===== src/rtl/alu_defs.sv =====
// ALU control code encodings shared by the decoder and the execute stages.
`ifndef ALU_DEFS_SV
`define ALU_DEFS_SV

`define ALU_CTL_WIDTH 4

`define ALU_ADD  4'd0
`define ALU_SUB  4'd1
`define ALU_SLL  4'd2
`define ALU_SLT  4'd3
`define ALU_SLTU 4'd4
`define ALU_XOR  4'd5
`define ALU_SRL  4'd6
`define ALU_SRA  4'd7
`define ALU_OR   4'd8
`define ALU_AND  4'd9
`define ALU_LUI  4'd10
`define ALU_SEQ  4'd11
`define ALU_SNE  4'd12
`define ALU_SGE  4'd13
`define ALU_SGEU 4'd14

`endif


===== src/rtl/alu_pkg.sv =====
// Shared types for the ALU execute stage: state and shift-type enums, datapath width.
package alu_pkg;

  localparam int unsigned XLEN    = 32;
  localparam int unsigned SHAMT_W = 5;

  typedef enum logic [1:0] {
    IDLE,
    SHIFT,
    DONE
  } state_e;

  typedef enum logic [1:0] {
    SHT_SLL,
    SHT_SRL,
    SHT_SRA
  } shift_e;

endpackage


===== src/rtl/alu_comb_core.sv =====
// Combinational ALU function (add/sub/logic/compare/LUI) plus illegal-code flag.
// Shift codes are recognised here but their result is produced by the caller.
`ifndef ALU_DEFS_SV
`include "alu_defs.sv"
`endif

module alu_comb_core
  import alu_pkg::*;
#(
  parameter int unsigned CTL_WIDTH = `ALU_CTL_WIDTH
) (
  input  logic [CTL_WIDTH-1:0] ctl,
  input  logic [XLEN-1:0]      a,
  input  logic [XLEN-1:0]      b,
  output logic [XLEN-1:0]      result,
  output logic                 illegal
);

  always_comb begin
    result  = '0;
    illegal = 1'b0;
    case (ctl)
      `ALU_ADD:  result = a + b;
      `ALU_SUB:  result = a - b;
      `ALU_XOR:  result = a ^ b;
      `ALU_OR:   result = a | b;
      `ALU_AND:  result = a & b;
      `ALU_LUI:  result = b;
      `ALU_SLT:  result = {{(XLEN-1){1'b0}}, $signed(a) <  $signed(b)};
      `ALU_SGE:  result = {{(XLEN-1){1'b0}}, $signed(a) >= $signed(b)};
      `ALU_SLTU: result = {{(XLEN-1){1'b0}}, a <  b};
      `ALU_SGEU: result = {{(XLEN-1){1'b0}}, a >= b};
      `ALU_SEQ:  result = {{(XLEN-1){1'b0}}, a == b};
      `ALU_SNE:  result = {{(XLEN-1){1'b0}}, a != b};
      `ALU_SLL, `ALU_SRL, `ALU_SRA: result = '0;
      default:   illegal = 1'b1;
    endcase
  end

endmodule


===== src/rtl/alu_exec_stage.sv =====
// Registered single-entry ALU execute stage with valid/ready on both sides.
// Shifts iterate one bit per cycle unless ALU_FAST_SHIFT_EN selects a barrel shifter.
`ifndef ALU_DEFS_SV
`include "alu_defs.sv"
`endif

module alu_exec_stage
  import alu_pkg::*;
#(
  parameter int unsigned XLEN      = alu_pkg::XLEN,
  parameter int unsigned CTL_WIDTH = `ALU_CTL_WIDTH
) (
  input  logic                 clk,
  input  logic                 rst_n,
  input  logic                 flush,
  input  logic                 in_valid,
  output logic                 in_ready,
  input  logic [CTL_WIDTH-1:0] in_ctl,
  input  logic [XLEN-1:0]      in_a,
  input  logic [XLEN-1:0]      in_b,
  output logic                 out_valid,
  input  logic                 out_ready,
  output logic [XLEN-1:0]      out_result,
  output logic                 out_illegal
);

  state_e            state;
  logic [XLEN-1:0]   core_res;
  logic              core_ill;
  logic              is_shift;
  logic              accept;

  alu_comb_core #(.CTL_WIDTH(CTL_WIDTH)) u_core (
    .ctl     (in_ctl),
    .a       (in_a),
    .b       (in_b),
    .result  (core_res),
    .illegal (core_ill)
  );

  assign is_shift = (in_ctl == `ALU_SLL) || (in_ctl == `ALU_SRL) || (in_ctl == `ALU_SRA);
  assign in_ready = (state == IDLE) || ((state == DONE) && out_ready);
  assign accept   = in_valid && in_ready && !flush;

`ifdef ALU_FAST_SHIFT_EN
  logic [XLEN-1:0] shift_res;

  always_comb begin
    shift_res = '0;
    case (in_ctl)
      `ALU_SLL: shift_res = in_a << in_b[SHAMT_W-1:0];
      `ALU_SRL: shift_res = in_a >> in_b[SHAMT_W-1:0];
      `ALU_SRA: shift_res = $signed(in_a) >>> in_b[SHAMT_W-1:0];
      default:  shift_res = '0;
    endcase
  end
`else
  logic [XLEN-1:0]    acc;
  logic [SHAMT_W-1:0] cnt;
  shift_e             sh_type;
  shift_e             sh_sel;
  logic [XLEN-1:0]    step_res;

  always_comb begin
    sh_sel = SHT_SLL;
    if (in_ctl == `ALU_SRL) sh_sel = SHT_SRL;
    if (in_ctl == `ALU_SRA) sh_sel = SHT_SRA;
  end

  always_comb begin
    step_res = '0;
    case (sh_type)
      SHT_SLL: step_res = {acc[XLEN-2:0], 1'b0};
      SHT_SRL: step_res = {1'b0, acc[XLEN-1:1]};
      SHT_SRA: step_res = {acc[XLEN-1], acc[XLEN-1:1]};
      default: step_res = acc;
    endcase
  end
`endif

  // Accept is checked before DONE-drain so a completing result and a new op share a cycle.
  always_ff @(posedge clk or negedge rst_n) begin
    if (!rst_n) begin
      state       <= IDLE;
      out_valid   <= 1'b0;
      out_result  <= '0;
      out_illegal <= 1'b0;
`ifndef ALU_FAST_SHIFT_EN
      acc         <= '0;
      cnt         <= '0;
      sh_type     <= SHT_SLL;
`endif
    end else if (flush) begin
      state     <= IDLE;
      out_valid <= 1'b0;
`ifndef ALU_FAST_SHIFT_EN
      cnt       <= '0;
`endif
    end else if (accept) begin
      if (is_shift) begin
`ifdef ALU_FAST_SHIFT_EN
        out_result  <= shift_res;
        out_illegal <= 1'b0;
        out_valid   <= 1'b1;
        state       <= DONE;
`else
        acc         <= in_a;
        cnt         <= in_b[SHAMT_W-1:0];
        sh_type     <= sh_sel;
        out_illegal <= 1'b0;
        if (in_b[SHAMT_W-1:0] == '0) begin
          out_result <= in_a;
          out_valid  <= 1'b1;
          state      <= DONE;
        end else begin
          out_valid  <= 1'b0;
          state      <= SHIFT;
        end
`endif
      end else begin
        out_result  <= core_res;
        out_illegal <= core_ill;
        out_valid   <= 1'b1;
        state       <= DONE;
      end
    end else if ((state == DONE) && out_ready) begin
      state     <= IDLE;
      out_valid <= 1'b0;
    end
`ifndef ALU_FAST_SHIFT_EN
    else if (state == SHIFT) begin
      acc <= step_res;
      cnt <= cnt - 1'b1;
      if (cnt == SHAMT_W'(1)) begin
        out_result <= step_res;
        out_valid  <= 1'b1;
        state      <= DONE;
      end
    end
`endif
  end

endmodule

===== config.mk =====
export PLATFORM = ihp-sg13g2
export DESIGN_NAME = alu_exec_stage
export DESIGN_NICKNAME = d
export VERILOG_FILES = /design/src/rtl/alu_pkg.sv /design/src/rtl/alu_comb_core.sv /design/src/rtl/alu_exec_stage.sv
export VERILOG_INCLUDE_DIRS = /design/src /design/src/rtl
export SDC_FILE = /design/constraint.sdc
export NUM_CORES = 1
export LEC_CHECK = 0
export ABC_AREA = 1
export CAP_MARGIN = 20
export CORE_ASPECT_RATIO = 1.5
export CORE_UTILIZATION = 51
export DETAILED_ROUTE_END_ITERATION = 12
export DONT_BUFFER_PORTS = 1
export HOLD_SLACK_MARGIN = 0.12
export PLACE_DENSITY = 0.7
export SLEW_MARGIN = 15
export SYNTH_ARGS = -nofsm -noshare
export SYNTH_HDL_FRONTEND = slang
export SYNTH_SLANG_ARGS = --single-unit

===== constraint.sdc =====
create_clock -name clk -period 3.45 [get_ports clk]
set_clock_uncertainty 0.15 [all_clocks]
set_input_delay 0 -clock clk [delete_from_list [all_inputs] [get_ports clk]]
set_output_delay 0 -clock clk [all_outputs]
set_load 0.1 [all_outputs]

Yosys cells after proc, flatten, opt, wreduce, memory -nomap -nowiden
Cells that the tools add are included.
{"block": "word_totals", "out_inout_bits": 35, "register_bits": 75, "wordCells": 102, "inputBits": 73}
{"block": "op_classes", "n_eq_ne": 26, "n_mux": 35, "addsub": 3, "order_cmp": 4, "n_bitwise": 4, "reduce_logical": 23}
{"operator": "one-hot mux 32 bit (12 select lines)", "n": 1}
{"operator": "2-to-1 mux 32 bit", "n": 10}
{"operator": "one-hot mux 32 bit (3 select lines)", "n": 1}
{"operator": ">= comparator 32 bit", "n": 2}
{"operator": "< comparator 32 bit", "n": 2}
{"operator": "adder 32 bit", "n": 1}
{"operator": "bitwise AND 32 bit", "n": 1}
{"operator": "== test 32 bit", "n": 1}
{"operator": "inequality test 32 bit", "n": 1}
{"operator": "bitwise OR 32 bit", "n": 1}
{"operator": "subtractor 32 bit", "n": 1}
{"operator": "bitwise XOR 32 bit", "n": 1}
{"operator": "== test 4 bit, second input constant", "n": 7}
{"operator": "2-to-1 mux 5 bit", "n": 5}
{"operator": "== test 4 x 3 -> 1 bit, second input constant", "n": 4}
{"operator": "2-to-1 mux 2 bit", "n": 8}
{"operator": "OR reduction 15 bit", "n": 1}
{"operator": "2-to-1 mux 1 bit", "n": 10}
{"operator": "== test 4 x 2 -> 1 bit, second input constant", "n": 2}
{"operator": "nonzero test 4 bit", "n": 2}
{"operator": "inequality test 3 bit, second input constant", "n": 2}
{"operator": "AND reduction 3 bit", "n": 2}
{"operator": "== test 5 x 1 -> 1 bit, second input constant", "n": 1}
{"operator": "zero test 5 bit", "n": 1}
{"operator": "other kinds (17)", "n": 27}

Depth between registers and ports, before layout
Gate-level depths: netlist (run 1).
{"block": "depth", "depth_word": 7, "depth_mapped": 39, "mapped_depth_nobuf": 38}

Hierarchy
A second synthesis (run 1) with hierarchy kept.
{"block": "hier_totals", "hier_cells": 1432, "hier_area_um2": 15611.5}
{"module": "alu_exec_stage", "n_inst": 1, "area_per_inst_um2": 8964.7, "seq_area_each_um2": 3625.2, "cells_per_inst": 677}
{"module": "alu_comb_core", "n_inst": 1, "area_per_inst_um2": 6646.8, "seq_area_each_um2": 0.0, "cells_per_inst": 755}

Least setup slack after synthesis (run 1)
OpenSTA, ideal clock, no wires.
{"block": "synth_path", "path_type": "register -> register", "from": "register out_valid (netlist name)", "to": "register out_result[10]", "n_path_buf": 3, "path_stages_with_launch": 12, "arrival_time_ps": 2325, "setup_time_ps": 121, "synth_period_minus_slack_ps": 2596, "setup_slack_ps": 854, "t_required_ps": 3179, "path_cell_list": "dfrbpq_1 -> a21oi_1 -> nand2_1 -> nor2_1 -> buf_1 -> nand2_1 -> a21o_1 -> nand3_1 -> buf_1 -> buf_1 -> a21oi_1 -> a21o_1"}
{"item": "to (signal assigned)", "line": "alu_exec_stage.sv:112", "text": "out_result <= in_a;"}
{"item": "to (signal assigned)", "line": "alu_exec_stage.sv:121", "text": "out_result <= core_res;"}
{"item": "to (signal assigned)", "line": "alu_exec_stage.sv:135", "text": "out_result <= step_res;"}
{"item": "to (decl)", "line": "alu_exec_stage.sv:23", "text": "output logic [XLEN-1:0] out_result,"}

Worst setup path in the final report (run 1)
{"block": "layout_path", "from": "input in_b[1]", "to": "register out_result[31]"}
{"block": "layout_between", "elab_chain_cells": 4, "word_cells_on_any_way": 8, "cone_classes": "add/sub: 2; eq/ne: 1; mux: 3; reduce/logical: 2"}
{"item": "from (decl)", "line": "alu_exec_stage.sv:20", "text": "input logic [XLEN-1:0] in_b,"}
{"item": "subtractor 32 bit / adder 32 bit (equally long branches)", "line": "alu_comb_core.sv:24, alu_comb_core.sv:23"}
{"item": "one-hot mux 32 bit (12 select lines)", "line": "alu_comb_core.sv:22", "text": "case (ctl)"}
{"item": "2-to-1 mux 32 bit", "line": "alu_exec_stage.sv:100", "text": "if (is_shift) begin"}
{"item": "2-to-1 mux 32 bit", "line": "alu_exec_stage.sv:99", "text": "end else if (accept) begin"}
Parallel ways exist; a longest one is shown, timed or not.
A chain may end at the register's enable or synchronous reset.

==> results of run 1 <==
synthesized netlist by cell type, types with 5 or more instances:
cell,instances
buf_8,10
a21o_1,43
nand2_1,168
nand3_1,58
and2_1,5
nor2_2,14
a22oi_1,85
nand2_2,56
nand2b_1,21
inv_1,171
dfrbpq_1,74
a21oi_1,145
nor3_1,9
xnor2_1,5
a221oi_1,29
buf_1,53
nand2b_2,5
nand3b_1,6
mux2_1,5
nor2b_1,13
o21ai_1,135
nor2_1,156
through the flow:
stage,hold slack (ns),setup WS (ns)
2_1_floorplan,-0.0530,0.854
3_3_place_gp,-0.0120,0.839
3_5_place_dp,-0.00386,0.827
4_1_cts,0.121,0.248
5_1_grt,0.141,0.00812
6_report,0.131,0.261
what timing repair did:
item,in CTS,in global routing
setup endpoints to repair,0,1
endpoints found under the hold margin,148,0
gates resized for setup,0,1
setup buffers,0,2
hold buffers,110,0
final timing paths:
check	start	end	slack (ns)
max in group asynchronous	rst_n	out_result[23]	2.15
worst max register to register	out_valid	acc[20]	0.33
min in group asynchronous	rst_n	out_valid	0.28
worst max-delay path	in_b[1]	out_result[31]	0.26
worst min register to register	acc[28]	acc[28]	0.18
worst min-delay path	in_b[3]	out_result[3]	0.13
registers in the layout, indices dropped and copies added, names as in the netlist:
name         flops
out_result      32
sh_type          2
acc             32
state            1
out_valid        1
out_illegal      1
cnt              5
per-layer routing:
metal | vias to the layer above | track usage (%)
Metal5 | - | 0
Metal4 | 10 | 0.605
Metal3 | 617 | 20.2
Metal2 | 4558 | 33.3
Metal1 | 4732 | -
cell families after synthesis:
| family | count (synthesis) | share of synthesized area (%) |
|---|---|---|
| simple gates | 519 | 30.1 |
| mux | 5 | 0.633 |
| buf+inv | 242 | 11.9 |
| compound gates | 441 | 31.3 |
| flops | 74 | 25.3 |
| xor+xnor | 8 | 0.810 |
final cells by class:
| class | count | area (µm²) |
|---|---|---|
| fill | 1536 | 10400 |
| multi-input combinational | 973 | 9010 |
| sequential | 74 | 3630 |
| timing repair buffer | 202 | 2500 |
| inverter | 175 | 960 |
| clock buffer | 17 | 749 |
| clock inverter | 6 | 32.7 |
| antenna | 2 | 10.9 |
critical path, delay by kind of cell:
kind / cells / cell delay, ns
AOI/OAI and AO/OA: 2 / 0.23
buffers and inverters: 2 / 0.81
and+or+nand+nor: 30 / 2.18
power groups by stage:
stage | Clock (µW) | Sequential, µW | Combinational, µW
CTS | 1040 | 2320 | 1070
detailed placement | 0 | 2320 | 924
global placement | 0 | 2320 | 912
finish | 1030 | 2310 | 1110
floorplan | 0 | 2240 | 735
global route | 1070 | 2350 | 1210
placed cells by master (no fill, tap or decap), drive strengths merged:
cell type    synthesis  final
nand2              224    224
inv                175    181
nor2               170    170
a21oi              149    149
o21ai              135    135
dlygate4sd3          0    109
buf                 67    109
a22oi               85     85
dfrbpq              74     74
nand3               58     58
a21o                43     43
a221oi              29     29
nand2b              26     26
nor2b               14     14
nor3                 9      9
nand3b               6      6
and2                 5      5
xnor2                5      5
mux2                 5      5
nor4                 4      4
nand4                3      3
xor2                 3      3
antennanp            0      2
dlygate4sd2          0      1
==> metrics.txt, run 1 <==
Mapped Area 0.0143 mm²; RSZ-0062 raised after global routing false; CTS tree done; share of cells above drive strength 1 7.19%; detailed-routed wire length on Metal4 4.01 mm; fin area 0.0169 mm²; critical path capture point type register; DP Cell Count 1,300; Die Ht 240 µm; Relative slew margins 69.2%; root buf cell buf_8; internal power 2780 µW; NetSw 1680 µW; setup_tns 0 ns; hold path depth 6; Worst EP required 3.47 ns; clk buf depth 2; via count 9,917; FP Rows 53; gp weighted congestion 0.573; post-synthesis cell count 1,289; most frequent CP cell nand2_2; sequential power share 51.9%; worst hold path class primary input to register; Slew @ Worst Pin 0.771 ns; final hold violation count 0; library cells used by synthesis 30; most used flip-flop cell after synthesis dfrbpq_1; f_max 314 MHz; Worst setup SP type primary input; cell taking the most area after synthesis dfrbpq_1; initial DRC count 957; Syn. warnings 1; CP Max Fanout 5; full die area 0.0413 mm²; Detailed Routing Iterations Pass 1 5; dpl hpwl 31.0 mm; Global Route Usage Sum 13.2%; clock latency on the worst-skew pair 0.30 ns; VDD IR-drop max 7680 µV; Critical Path AT 3.21 ns; status finished with violations; first-pass GRT wire length 62.0 mm; Design Power 4450 µW; max_cap viols 0; crit share post-route 92.4%; slowest stage delay, CP 0.44 ns; max-fanout violation count 1; Port-buffer cells 0; Final Critical Period 3.19 ns; drt via density 6.84; Clock Power Share 23.1%; vias in the first global route 9,075; CTS Sinks 74; Ports 108; Final Util 61.8%; Crit-path slowest cell dlygate4sd3_1; Placement Cell Area 0.0142 mm²; share of the synthesized area in the top cell type 25.3%; Core Area 0.0273 mm²; Initial Util 52.5%; Die X 172 µm; Setup CP Type primary input to register; Pins Over Slew Limit 0; antenna violations before repair 1; largest net degree at the start of global routing 75; Total Wirelength 41.9 mm; synth top area cells dfrbpq_1 (25%), a21oi_1 (9.2%), o21ai_1 (8.5%); Reg clk slew, reported paths 0.03 ns; Post-Syn Nets 1,362; WL/cell 28.9 µm; final setup fails 0; highest metal used Metal5; Avg Cell Area, Syn 11.1 µm²; Synth-to-Final Area Change 17.8%; sw frac 37.6%; CTS Buf Count 17; R2R cell count 11; Static Leakage 0.749 µW; pwr dens 264 mW/mm²; sequential fraction of the synthesis area 25.3%; DRC viols 0; Combinational Power Share 25.0%; Metal2 wire length 20.0 mm; Metal3 WL 17.7 mm; failing checks fanout limit; final net count 1,516; flops & latches, synth 74; H-tree depth 4; Non-Filler Instances 1,449; # Taps 0; grt ovf 0; Routed Antenna Nets 0
Power figures use the tool's default switching activity.
==> run 2, diff against run 1 <==
PLACE_DENSITY = 0.69   (was 0.7)
SYNTH_HIERARCHICAL = 1   (was default)
==> run 2 against run 1 <==
Compared with the run above: the run now ends clean; critical path type unchanged; synthesized cell count is 11% higher; combinational power increased by 15%; worst setup slack lost 0.078 ns; largest power group unchanged; synthesized area increased by 8.9%; register-to-register slack improved by 0.33 ns; critical path depth decreased by 4.
==> metrics.txt, run 2 <==
status completed; Metal2 wire length 20.5 mm; DRC viols 0; Synth top cells by count nand2_1 (347), nand3_1 (161), a21oi_1 (148); sequential fraction of the synthesis area 23.2%; dpl hpwl 30.1 mm; Pins Over Slew Limit 0; root buf cell buf_8; Reg clk slew, reported paths 0.03 ns; H-tree depth 4; detailed-routed wire length on Metal4 2.26 mm; share of cells above drive strength 1 9.24%; Ports 108; Syn. warnings 4; DP Cell Count 1,453; Global Route Usage Sum 12.2%; final hold violation count 0; Setup CP Type primary input to register; most used flip-flop cell after synthesis dfrbpq_1; Port-buffer cells 0; R2R cell count 11; Hold Crit Start in_b[17]; full die area 0.0443 mm²; share of the synthesized area in the top cell type 23.2%; Design Power 4610 µW; Post-Syn Nets 1,505; CTS Buf Count 25; Static Leakage 0.854 µW; clock latency on the worst-skew pair 0.28 ns; cell taking the most area after synthesis dfrbpq_1; Final Critical Period 3.27 ns; final setup fails 0; first-pass GRT wire length 63.4 mm; Crit-path slowest cell dlygate4sd3_1; most common cell in the synthesized netlist nand2_1; Hold Slack 0.128 ns; gp weighted congestion 0.504; Top Registers acc x32, out_result x32, cnt x5; commonest non-fill, non-tap cell in the layout nand2_1; via count 10,200; Die X 178 µm; initial DRC count 702; vias in the first global route 9,717; Critical Path AT 3.28 ns; Synth-to-Final Area Change 15.4%; crit share post-route 94.7%; CTS tree done; largest net degree at the start of global routing 75; slowest stage delay, CP 0.42 ns; drt via density 6.32; grt ovf 0; synth top area cells dfrbpq_1 (23%), nand2_1 (16%), nand3_1 (9.4%); FF-to-FF End out_result[30]; # Taps 0; most frequent CP cell nand3_1; flops & latches, synth 74; max_cap viols 0; R2R Setup Slk 0.66 ns; max-fanout violation count 0; clk buf depth 3; Metal3 WL 18.6 mm; library cells used by synthesis 30; most frequent cells in the layout nand2_1 (345), nand3_1 (161), a21oi_1 (148); Mapped Area 0.0156 mm²; Non-Filler Instances 1,613; Final Util 59.7%; f_max 306 MHz; Relative slew margins 79.1%; FP Rows 56; Detailed Routing Iterations Pass 1 5; antenna violations before repair 0; FF-to-FF Start state[1]; Worst EP required 3.46 ns; critical path capture point type register; VDD IR-drop max 8110 µV; Initial Util 51.7%; post-synthesis cell count 1,432; antenna fix cells 0; Hold Path End out_result[18]; worst hold path class primary input to register; Total Wirelength 41.3 mm; Avg Cell Area, Syn 10.9 µm²; CP Max Fanout 5; final net count 1,682; Slew @ Worst Pin 0.524 ns; Core Area 0.0302 mm²; Routed Antenna Nets 0; Placement Setup Slack 0.798 ns; hold path depth 8; WL/cell 25.6 µm; setup ws final 0.183 ns; pwr dens 256 mW/mm²; Worst setup SP type primary input; CTS Sinks 74; Die Ht 249 µm
-- run 2: cell types whose count changed after synthesis, sizes merged, moves of 5 or more --
| cell | change |
|---|---|
| nand2 | +186 |
| nand3 | +103 |
| o21ai | -64 |
| inv | -56 |
| a22oi | -47 |
| nor2b | +39 |
| and2 | +29 |
| a21o | -25 |
| a221oi | -14 |
| nor2 | -12 |
| xnor2 | +10 |
| mux2 | -5 |
-- run 2: cell type report --
type                            count  area, µm²
Timing Repair Buffer              217       2560
Clock buffer                       25        764
Inverter                          119        740
Fill cell                        1777      12200
Clock inverter                      6       32.7
Multi-Input combinational cell   1172      10300
Sequential cell                    74       3630
-- run 2: report_power, final --
part,internal [µW],total [µW],switching [µW]
sequential,1610,2310,700
combinational,607,1280,674
clock,701,1020,315
-- run 2: metal layers --
metal | up-vias | global-route usage, % | share of wire (%)
Metal2 | 4666 | 30.1 | 50
Metal3 | 393 | 19.7 | 45
Metal1 | 5136 | - | -
Metal5 | - | 0 | 0.029
Metal4 | 2 | 0.0801 | 5.5
-- run 2: kinds of logic (layout without fill, tap and decap cells) --
family | count (synthesis) | count (layout) | synth area share (%)
buffers and inverters | 186 | 367 | 10.9
xor gates and xnor gates | 17 | 17 | 1.58
and+or+nand+nor | 861 | 861 | 45.7
DFF | 74 | 74 | 23.2
AOI/OAI and AO/OA | 294 | 294 | 18.6
-- run 2: how the worst max path moves through the flow --
stage                  from        endpoint  slack [ns]  cells after the start
global placement    in_b[1]  out_result[31]        0.83                     36
detailed placement  in_b[1]  out_result[31]        0.80                     36
floorplan           in_b[0]  out_result[29]        1.23                     31
global route        in_a[4]   out_result[0]       -0.01                     35
CTS                 in_b[2]   out_result[0]        0.03                     38
finish              in_a[7]  out_result[30]        0.18                     30
-- run 2: repair_timing --
action / CTS / global route
hold buffers: 110 / 1
gates resized for setup: 0 / 12
endpoints found under the hold margin: 148 / 1
setup endpoints to repair: 0 / 3
setup buffers: 0 / 6
-- run 2: through the flow --
stage / instance area (µm²) / TNS, ns
finish: 18000 / 0
global route: 18000 / -0.0104
CTS: 17900 / 0
detailed placement: 15300 / 0
global placement: 15300 / 0
floorplan: 15600 / 0
-- run 2: critical path: cells and delay by family --
| family | cells | cell delay [ns] |
|---|---|---|
| buffers and inverters | 4 | 1.28 |
| AO/OA/AOI/OAI | 2 | 0.12 |
| AND/OR/NAND/NOR | 24 | 1.88 |
==> run 3, diff against run 2 <==
ABC_AREA = default   (was 1)
SYNTH_HIERARCHICAL = default   (was 1)
==> run 3 against run 2 <==
Compared with the run above: the flow now finishes with violations (fanout limit); first-iteration DRC count rose by 87%; combinational power rose by 12%; sequential cell count did not move; critical path depth fell by 15; via count rose by 15%; total power rose by 3.9%; die area rose by 7.8%; global-route usage rose by 1.4 points; cell area rose by 8.3%; largest cell class unchanged; highest routed layer unchanged.
==> metrics.txt, run 3 <==
status finished with violations; failing checks fanout limit; share of the synthesized area in the top cell type 21.2%; Initial Util 52.4%; Post-Syn Nets 1,572; H-tree depth 4; final setup fails 0; R2R cell count 12; R2R Setup Slk 0.26 ns; Ports 108; FP Rows 58; CP Max Fanout 8; antenna fix cells 0; Avg Cell Area, Syn 11.4 µm²; final hold violation count 0; grt ovf 0; max-fanout violation count 1; most used flip-flop cell after synthesis dfrbpq_1; gp weighted congestion 0.489; CTS tree done; Hold Crit Start in_b[17]; antenna violations before repair 0; clock latency on the worst-skew pair 0.30 ns; share of cells above drive strength 1 2.47%; initial DRC count 1,315; Hold Path End out_result[17]; Pins Over Slew Limit 0; hold path depth 5; most frequent cells in the layout o21ai_1 (207), nor2_1 (164), nand2_1 (144); Worst setup SP type primary input; RSZ-0062 raised after global routing false; VDD IR-drop max 6300 µV; most common cell in the synthesized netlist o21ai_1; clk buf depth 2; max_cap viols 0; crit path launch in_ctl[0]; Mapped Area 0.0171 mm²; flops & latches, synth 74; Slew @ Worst Pin 0.541 ns; pwr dens 245 mW/mm²; Top Registers acc x32, out_result x32, cnt x5; Setup CP Type primary input to register; Syn. warnings 1; largest net degree at the start of global routing 75; CTS Buf Count 17; Core Area 0.0326 mm²; Synth top cells by count o21ai_1 (207), nor2_1 (164), nand2_1 (145); dpl hpwl 35.9 mm; Worst EP required 3.48 ns; Final Util 59.8%; full die area 0.0478 mm²; FF-to-FF Start out_valid; CTS Sinks 74; Synth-to-Final Area Change 14.2%; critical path capture point type register; Die Ht 259 µm; Reg clk slew, reported paths 0.03 ns; cell taking the most area after synthesis dfrbpq_1; sequential fraction of the synthesis area 21.2%; crit share post-route 96.1%; setup_tns 0 ns; root buf cell buf_8; Critical Path AT 3.35 ns; Global Route Usage Sum 13.7%; drt via density 7.27; worst hold path class primary input to register; Die X 184 µm; library cells used by synthesis 36; commonest non-fill, non-tap cell in the layout o21ai_1; f_max 302 MHz; Detailed Routing Iterations Pass 1 5; via count 11,700; # Taps 0; Relative slew margins 78.4%; final net count 1,686; vias in the first global route 10,500; DRC viols 0; synth top area cells dfrbpq_1 (21%), o21ai_1 (11%), nor2_1 (7.0%); WL/cell 31.1 µm; Final Critical Period 3.32 ns; first-pass GRT wire length 74.8 mm; post-synthesis cell count 1,499; Port-buffer cells 0; Total Wirelength 50.3 mm; Routed Antenna Nets 0; FF-to-FF End out_result[27]; Static Leakage 0.924 µW
==> run 3: cell types whose count changed in the layout (fill, tap and decap cells not counted), moves of 31 or more <==
| cell | change |
|---|---|
| nand2_2 | -62 |
| nand3_1 | -122 |
| inv_1 | -39 |
| a221oi_1 | +37 |
| a21o_1 | +31 |
| nor3_1 | +93 |
| o21ai_1 | +136 |
| nand2_1 | -201 |
==> run 3: cell families after synthesis <==
kind of cell,Yosys count,share of synthesized area [%]
buffers and inverters,208,9.46
flip-flops,74,21.2
AO/OA/AOI/OAI,477,28.6
AND/OR/NAND/NOR,646,32.3
XOR/XNOR,73,6.20
multiplexers,21,2.23
==> run 3: critical path: stages <==
cell           delay (ns)
dlygate4sd3_1        0.42
buf_1                0.26
buf_2                0.22
inv_1                0.14
buf_1                0.22
nand2_1              0.24
buf_1                0.25
o21ai_1              0.08
a22oi_1              0.09
dlygate4sd3_1        0.39
nand3_1              0.09
dlygate4sd3_1        0.40
nand2_1              0.05
nand3_1              0.08
dlygate4sd3_1        0.40
==> run 3: layer usage <==
layer / vias to the layer above / routed length, µm / global-route usage (%)
Metal5: - / 146 / 0
Metal4: 12 / 4850 / 0.375
Metal3: 744 / 22100 / 20.9
Metal2: 5488 / 23200 / 35.0
Metal1: 5505 / - / -
==> run 3: final cells by class <==
class | count | area, µm²
Fill cell | 1891 | 13100
Sequential cell | 74 | 3630
Multi-Input combinational cell | 1217 | 11800
Inverter | 53 | 292
Timing Repair Buffer | 250 | 2970
Clock buffer | 17 | 749
Clock inverter | 6 | 32.7
==> run 3: worst max path at each step <==
| stage | endpoint | slack [ns] |
|---|---|---|
| 3_3_place_gp | out_result[0] | 0.87 |
| 6_report | out_result[9] | 0.13 |
| 5_1_grt | out_result[27] | 0.001 |
| 3_5_place_dp | out_result[0] | 0.82 |
| 2_1_floorplan | out_result[9] | 0.58 |
| 4_1_cts | out_result[0] | 0.21 |
==> run 3: where the power goes <==
part / internal (µW) / switching [µW]
clock: 698 / 310
combinational: 648 / 795
sequential: 1630 / 707
==> run 3: what timing repair did <==
action | CTS | global route
setup buffers | 0 | 6
gates resized for setup | 0 | 2
hold buffers | 126 | 0
setup endpoints to repair | 0 | 7
endpoints found under the hold margin | 148 | 0
==> run 3: through the flow <==
stage / power, µW / hold WS (ns) / std cells / area (µm²) / setup WS (ns)
2_1_floorplan: 3250 / -0.0530 / 1499 / 17100 / 0.578
6_report: 4790 / 0.132 / 1617 / 19500 / 0.134
5_1_grt: 5000 / 0.155 / 1617 / 19500 / 0.00138
4_1_cts: 4750 / 0.120 / 1582 / 19300 / 0.214
3_3_place_gp: 3510 / -0.0154 / 1433 / 16400 / 0.866
3_5_place_dp: 3520 / -0.0239 / 1433 / 16400 / 0.821
